`src/rtl/regfile_pkg.sv`:
```
// Shared register-file widths and the write-arbiter state encoding,
// used by both regfile_wr_arb and regfile.
package regfile_pkg;

  localparam int ADDR_W = 3;
  localparam int DATA_W = 8;
  localparam int NREGS  = 8;
  localparam int CNT_W  = 4;

  localparam logic [CNT_W-1:0] CNT_MAX = '1;

  typedef enum logic [1:0] {
    IDLE = 2'd0,
    OWN0 = 2'd1,
    OWN1 = 2'd2
  } arb_state_t;

endpackage

```
`src/rtl/regfile_wr_arb.sv`:
```
// Two-requester write arbiter for the register file: round-robin from idle,
// sticky ownership bounded by MAX_BURST, registered write port (1-cycle latency).
module regfile_wr_arb
  import regfile_pkg::*;
#(
  parameter int unsigned MAX_BURST = 4
) (
  input  logic              clk,
  input  logic              rst,
  input  logic              req0_valid,
  input  logic [ADDR_W-1:0] req0_addr,
  input  logic [DATA_W-1:0] req0_data,
  output logic              req0_ready,
  input  logic              req1_valid,
  input  logic [ADDR_W-1:0] req1_addr,
  input  logic [DATA_W-1:0] req1_data,
  output logic              req1_ready,
  output logic              rf_we,
  output logic [ADDR_W-1:0] rf_waddr,
  output logic [DATA_W-1:0] rf_wdata,
  output logic              busy
);

  localparam logic [CNT_W-1:0] BURST_LIM = CNT_W'(MAX_BURST);

  arb_state_t        state;
  arb_state_t        state_next;
  logic              rr_ptr;
  logic [CNT_W-1:0]  burst_cnt;

  logic              win_valid;
  logic              win_sel;
  logic              owner_change;
  logic [ADDR_W-1:0] win_addr;
  logic [DATA_W-1:0] win_data;

  // Winner selection: the owner keeps the port until its burst budget is
  // spent, but only while the other side actually has something to write.
  always_comb begin
    // NOTE: every output of this block gets a default first so no path can
    // leave it unassigned and infer a latch.
    win_valid = 1'b0;
    win_sel   = 1'b0;
    case (state)
      OWN0: begin
        if (req0_valid && ((burst_cnt < BURST_LIM) || !req1_valid)) begin
          win_valid = 1'b1;
          win_sel   = 1'b0;
        end else if (req1_valid) begin
          win_valid = 1'b1;
          win_sel   = 1'b1;
        end
      end
      OWN1: begin
        if (req1_valid && ((burst_cnt < BURST_LIM) || !req0_valid)) begin
          win_valid = 1'b1;
          win_sel   = 1'b1;
        end else if (req0_valid) begin
          win_valid = 1'b1;
          win_sel   = 1'b0;
        end
      end
      default: begin
        if (req0_valid && req1_valid) begin
          win_valid = 1'b1;
          win_sel   = rr_ptr;
        end else if (req0_valid) begin
          win_valid = 1'b1;
          win_sel   = 1'b0;
        end else if (req1_valid) begin
          win_valid = 1'b1;
          win_sel   = 1'b1;
        end
      end
    endcase
  end

  assign owner_change = (state == IDLE) ||
                        (win_sel ? (state != OWN1) : (state != OWN0));

  assign state_next = !win_valid ? IDLE : (win_sel ? OWN1 : OWN0);

  assign win_addr = win_sel ? req1_addr : req0_addr;
  assign win_data = win_sel ? req1_data : req0_data;

  // Grants are gated by reset so no handshake can be seen while it is held.
  assign req0_ready = rst && win_valid && !win_sel;
  assign req1_ready = rst && win_valid &&  win_sel;

  assign busy = (state != IDLE);

  // NOTE: sequential state uses non-blocking assignments so every register
  // samples the pre-edge values regardless of statement order.
  always_ff @(posedge clk or negedge rst) begin
    if (!rst) begin
      state     <= IDLE;
      rr_ptr    <= 1'b0;
      burst_cnt <= '0;
      rf_we     <= 1'b0;
      rf_waddr  <= '0;
      rf_wdata  <= '0;
    end else begin
      state <= state_next;
      rf_we <= win_valid;
      if (win_valid) begin
        rr_ptr   <= ~win_sel;
        rf_waddr <= win_addr;
        rf_wdata <= win_data;
        if (owner_change) begin
          burst_cnt <= CNT_W'(1);
        end else if (burst_cnt != CNT_MAX) begin
          burst_cnt <= burst_cnt + CNT_W'(1);
        end
      end
    end
  end

endmodule

```
`config.mk`:
```
export PLATFORM = ihp-sg13g2
export DESIGN_NAME = regfile_wr_arb
export DESIGN_NICKNAME = d
export VERILOG_FILES = /design/src/rtl/regfile_pkg.sv /design/src/rtl/regfile_wr_arb.sv
export SDC_FILE = /design/constraint.sdc
export NUM_CORES = 1
export LEC_CHECK = 0
export BUFFER_PORTS_ARGS = -buffer_cell sg13g2_buf_4
export CORE_AREA = 20 20 83 86
export CTS_CLUSTER_DIAMETER = 120
export DETAILED_ROUTE_END_ITERATION = 7
export DIE_AREA = 0 0 103 106
export PLACE_DENSITY = 0.75
export SKIP_LAST_GASP = 1
export SYNTH_ARGS = -nofsm -noshare
export SYNTH_HDL_FRONTEND = slang
export SYNTH_SLANG_ARGS = --single-unit
```
`constraint.sdc`:
```
create_clock -name clk -period 1.5 [get_ports clk]
set_clock_uncertainty 0.15 [all_clocks]
set_input_delay 0.225 -clock clk [delete_from_list [all_inputs] [get_ports clk]]
set_output_delay 0.225 -clock clk [all_outputs]
set_load 0.03 [all_outputs]
```
* Word-level counts from Yosys, hierarchy flattened
Index checks and enable logic that the tools add are counted.
** Cells by class
- Order comparisons :: 1
- Bitwise gates (word level) :: 1
- $add $sub $neg :: 1
- Reductions and logical operators :: 16
- Equality and inequality tests :: 5
- Mux-type cells :: 19
** Operators with widths (number)
- two-way mux 1 bit :: 11
- two-way mux 4 bit :: 2
- two-way mux 8 bit :: 1
- logical AND 1 bit :: 6
- adder 4 x 1 -> 4 bit (second input constant) :: 1
- < comparator 4 x 3 -> 1 bit (second input constant) :: 1
- two-way mux 2 bit :: 2
- inequality test 4 bit (second input constant) :: 1
- case mux 1 bit (2 select lines) :: 2
- nonzero test 2 bit :: 2
- zero test 1 bit :: 3
- logical OR 1 bit :: 3
- two-way mux 3 bit :: 1
- equality test 2 x 1 -> 1 bit (second input constant) :: 1
- equality test 2 bit (second input constant) :: 1
- zero test 2 bit :: 1
- inequality test 2 x 1 -> 1 bit (second input constant) :: 1
- inequality test 2 bit (second input constant) :: 1
- AND reduction 2 bit :: 1
- inverter 1 bit :: 1
** Word-level totals
- Word-level logic and storage cells :: 49
- Register bits after elaboration :: 19
- Output and inout bits :: 15

* Depth between registers and ports, before layout
- Word-level depth :: 9
- Depth in mapped cells :: 6

* Worst setup path before layout
OpenSTA, ideal clock, no wires.
- Path type :: register to output
- Start :: register burst_cnt[2]
- End :: output port req1_ready
- Path buffers :: 1
- Cell stages (with the launch flop) :: 6
- Slack :: 0.029 ns
- Arrival :: 1.096 ns
- Required time :: 1.125 ns
- Cells stage by stage :: dfrbpq_1 or2_1 mux2_1 a221oi_1 buf_8 and2_1
** On the way
- Longest elaborated chain between the ends :: 7
** RTL lines
- from (decl) :: RTL line regfile_wr_arb.sv:29 : logic [CNT_W-1:0] burst_cnt;
- from (signal assigned) :: RTL line regfile_wr_arb.sv:112 : burst_cnt <= burst_cnt + CNT_W'(1);
- < comparator 4 x 3 -> 1 bit * :: RTL line regfile_wr_arb.sv:46, regfile_wr_arb.sv:55
- logical OR 1 bit, on equally long branches :: RTL line regfile_wr_arb.sv:55, regfile_wr_arb.sv:46
- logical AND 1 bit, on equally long branches :: RTL line regfile_wr_arb.sv:55, regfile_wr_arb.sv:46
- two-way mux 1 bit, on equally long branches :: RTL line regfile_wr_arb.sv:55, regfile_wr_arb.sv:46
- case mux 1 bit (2 select lines) :: RTL line regfile_wr_arb.sv:44 : case (state)
- logical AND 1 bit :: RTL line regfile_wr_arb.sv:88 : assign req1_ready = rst && win_valid && win_sel;
- logical AND 1 bit * :: RTL line regfile_wr_arb.sv:88
- to (decl) :: RTL line regfile_wr_arb.sv:17 : output logic req1_ready,
Mark *: on every way between the ends. The rest lies on a longest branch, timed or not.

* Worst setup path in the final report
- Start :: register burst_cnt[3]
- End :: output port req1_ready
Same word-level chain as after synthesis.

==> summary.md <==
| Metric | Value |
|---|---|
| Final Max Tran Viols | `0` |
| Synth Flop Type | `dfrbpq_1` |
| Setup TNS | `0 ps` |
| H-tree levels | `2` |
| Routed len/inst | `around 23 um` |
| Synth Cell Area | `approximately 1900 sq um` |
| Vias in the first global route | `approximately 1.1k` |
| Synth warnings | `1` |
| Number of max-cap violations | `0` |
| F_max | `between 0.6 and 0.7 GHz` |
| Clock sinks | `19` |
| Share of layout cells above drive strength 1 | `about a third` |
| Combinational power share | `27.0%` |
| Area contributors post-synth | `dfrbpq_1 (50%), a21oi_1 (10%), nand2_1 (10%), a21oi_2 (5.4%), o21ai_1 (5.3%)` |
| Row count | `16` |
| Synth Area per Inst | `approximately 16 sq um` |
| Worst Setup End Kind | `output port` |
| First-pass DRT Iterations | `4` |
| TritonCTS buffer count | `5` |
| WL final | `slightly above 4000 um` |
| Die width | `around 100 um` |
| Min Tclk post-route | `about 1500 ps` |
| Seq pwr share | `around three fifths` |
| Routability cong. | `around 0.55` |
| Synth cell count leaders | `nand2_1 (26), a21oi_1 (21), dfrbpq_1 (19)` |
| RSZ-0062 raised after global routing | `true` |
| Nets | `203` |
| Place WS | `around 170 ps` |
| All-Layer GR Usage | `between 5 and 6%` |
| Syn Inst Count | `approximately 120` |
| Clk slew on worst S/H paths | `approximately 60 ps` |
| Pin count of the biggest net entering global routing | `9` |
| Port Buf Inserts | `40` |
| Total power | `1360 uW` |
| Area grow syn2layout | `37.9%` |
| Antenna viol nets, final | `0` |
| Inserted Diodes | `0` |
| Post-Syn Nets | `approximately 150` |
| CTS root buf | `buf_2` |
| Tap Cells | `0` |
| Post-layout util | `around 68%` |
| I/O Pins | `between 40 and 50` |
| Total grt overflow | `0` |
| Crit Path Class | `flip-flop to output port` |
| Pins over their fanout limit | `0` |
| Metal3 WL | `between 1500 and 2000 um` |
| NetSw | `about 340 uW` |
| # setup viols final | `0` |
| FILL cells | `around 190` |
| Initial antenna violation count | `0` |
| Most frequent cell after synthesis | `nand2_1` |
| Maximum clock path buffer count | `2` |
| Crit path max fanout | `4` |
| First-pass GRT wire length | `just under 7000 um` |
| Area of the multi-input gates | `between 800 and 900 sq um` |
| Post-DP HPWL | `3330 um` |
| Fin worst setup slack | `~42 ps` |
| Die area | `10900 sq um` |
| WL Metal4 | `59 um` |
| Hold Path Class | `input pin to flip-flop` |
| Slew @ Worst Pin | `roughly 290 ps` |
| Critical Path Start Type | `flip-flop` |
| Final hold violations | `0` |
| #FFs+latches synth | `19` |
| Starting Density | `roughly 50%` |
| Cell Area, Placed | `around 2500 sq um` |
| Pwr dens | `~530 nW/um^2` |
| Vias/cell | `between 5 and 6` |
| DRT iter0 DRCs | `52` |
| Sw frac | `24.9%` |
| Die height | `roughly 110 um` |
| Post-synth cell types | `23` |
| Core area | `between 3000 and 4000 sq um` |
| Internal | `between 1000 and 1500 uW` |
| Clock power share | `approximately an eighth` |
| Critical Path RT | `1120 ps` |
| CTS tree | `done` |
| Register Area | `934 sq um` |
| Yosys top cell area share | `about 50%` |
| Clock latency on the worst-skew pair | `200 ps` |
| Slew HR | `between 80% and 90%` |
| Leakage | `0.0945 uW` |
| Crit share post-route | `97.2%` |
| Critical path arrival | `between 1000 and 1500 ps` |
| DRC | `0` |
| Seq/Total Area, Yosys | `between 40% and 50%` |
| Max IR drop VDD | `between 3 and 4 mV` |
| Metal2 Wirelength | `about 2200 um` |
| Vias | `998` |
| Status | `complete, no violations` |
| Dominant cell type by area after synthesis | `dfrbpq_1` |
| Finished Cell Area | `between 2000 and 3000 sq um` |
==> cell type report <==
type,count,share of cell area [%]
clock buffers,5,1.76
clock inverters,1,0.211
inverters,6,1.34
multi-input cells,89,32.3
flip-flops and latches,19,36.2
repair buffers,56,28.1
==> layer usage <==
layer / global-route usage (%) / vias to the layer above / share of wire [%]
Metal3: 8.89 / 17 / 46
Metal1: - / 540 / -
Metal2: 15.4 / 441 / 53
Metal5: 0 / - / 0
Metal4: 0 / 0 / 1.4
==> critical path, cell delays in order (launching register included) <==
cell	delay, ps
dfrbpq_2	210
or2_1	90
mux2_1	170
a221oi_1	180
and2_1	150
buf_8	90
==> sequential cells by signal, indices dropped and copies added (netlist names) <==
name,flops
rr_ptr,1
state,2
rf_wdata,8
rf_we,1
rf_waddr,3
burst_cnt,4
==> through the flow <==
| stage | std cells | hold WS (ps) |
|---|---|---|
| after floorplan | 119 | 132 |
| after global placement | 166 | 151 |
| after detailed placement | 166 | 157 |
| after CTS | 172 | 46.4 |
| after global routing | 176 | 40.7 |
| final | 176 | 52.8 |
==> power groups by stage <==
stage	sequential [uW]	combinational [uW]	clock (uW)
2_1_floorplan	867	149	0
3_3_place_gp	823	346	0
3_5_place_dp	826	352	0
4_1_cts	817	354	179
5_1_grt	823	401	200
6_report	816	366	173
==> kinds of logic after synthesis <==
kind of cell / synth area share [%]
simple gates: 19.3
compound gates: 23.7
flops: 49.8
buf+inv: 6.30
mux: 0.970
==> cell usage in the layout (no fill, tap or decap) <==
| master | synthesis | routed |
|---|---|---|
| a21oi_1 | 21 | 20 |
| o21ai_1 | 11 | 11 |
| nand4_1 | 2 | 2 |
| buf_1 | 1 | 13 |
| mux2_1 | 1 | 1 |
| a21oi_2 | 7 | 8 |
| nor2_1 | 4 | 4 |
| or2_1 | 2 | 2 |
| nand2b_1 | 1 | 1 |
| a221oi_1 | 2 | 2 |
| and2_1 | 2 | 2 |
| nand3_1 | 3 | 3 |
| nand2_1 | 26 | 26 |
| buf_8 | 2 | 2 |
| nor3_1 | 2 | 2 |
| dfrbpq_2 | 0 | 2 |
| inv_1 | 5 | 6 |
| a22oi_1 | 2 | 2 |
| and3_1 | 1 | 1 |
| buf_2 | 0 | 7 |
| buf_4 | 1 | 39 |
| nor2b_2 | 0 | 2 |
| inv_2 | 1 | 1 |
| dfrbpq_1 | 19 | 17 |
==> path summary, 6_finish.rpt <==
check | cells past startpoint | endpoint | from | slack (ps)
max in group asynchronous | 2 | burst_cnt[0] | rst | 830
worst min register to register | 2 | rr_ptr | rr_ptr | 170
min in group asynchronous | 1 | rf_waddr[0] | rst | 70
worst max register to register | 8 | rf_wdata[2] | burst_cnt[3] | 160
worst max-delay path | 5 | req1_ready | burst_cnt[3] | 40
worst min-delay path | 3 | rf_wdata[4] | req1_data[4] | 50
==> timing repair <==
action	CTS	global route
resized for setup	1	5
pin swaps	0	3
setup endpoints to repair	1	2
cloned	0	0
setup buffers	0	4
hold endpoints to repair	0	0
hold buffers	0	0
Note: power is estimated with default switching activity, not from simulation.
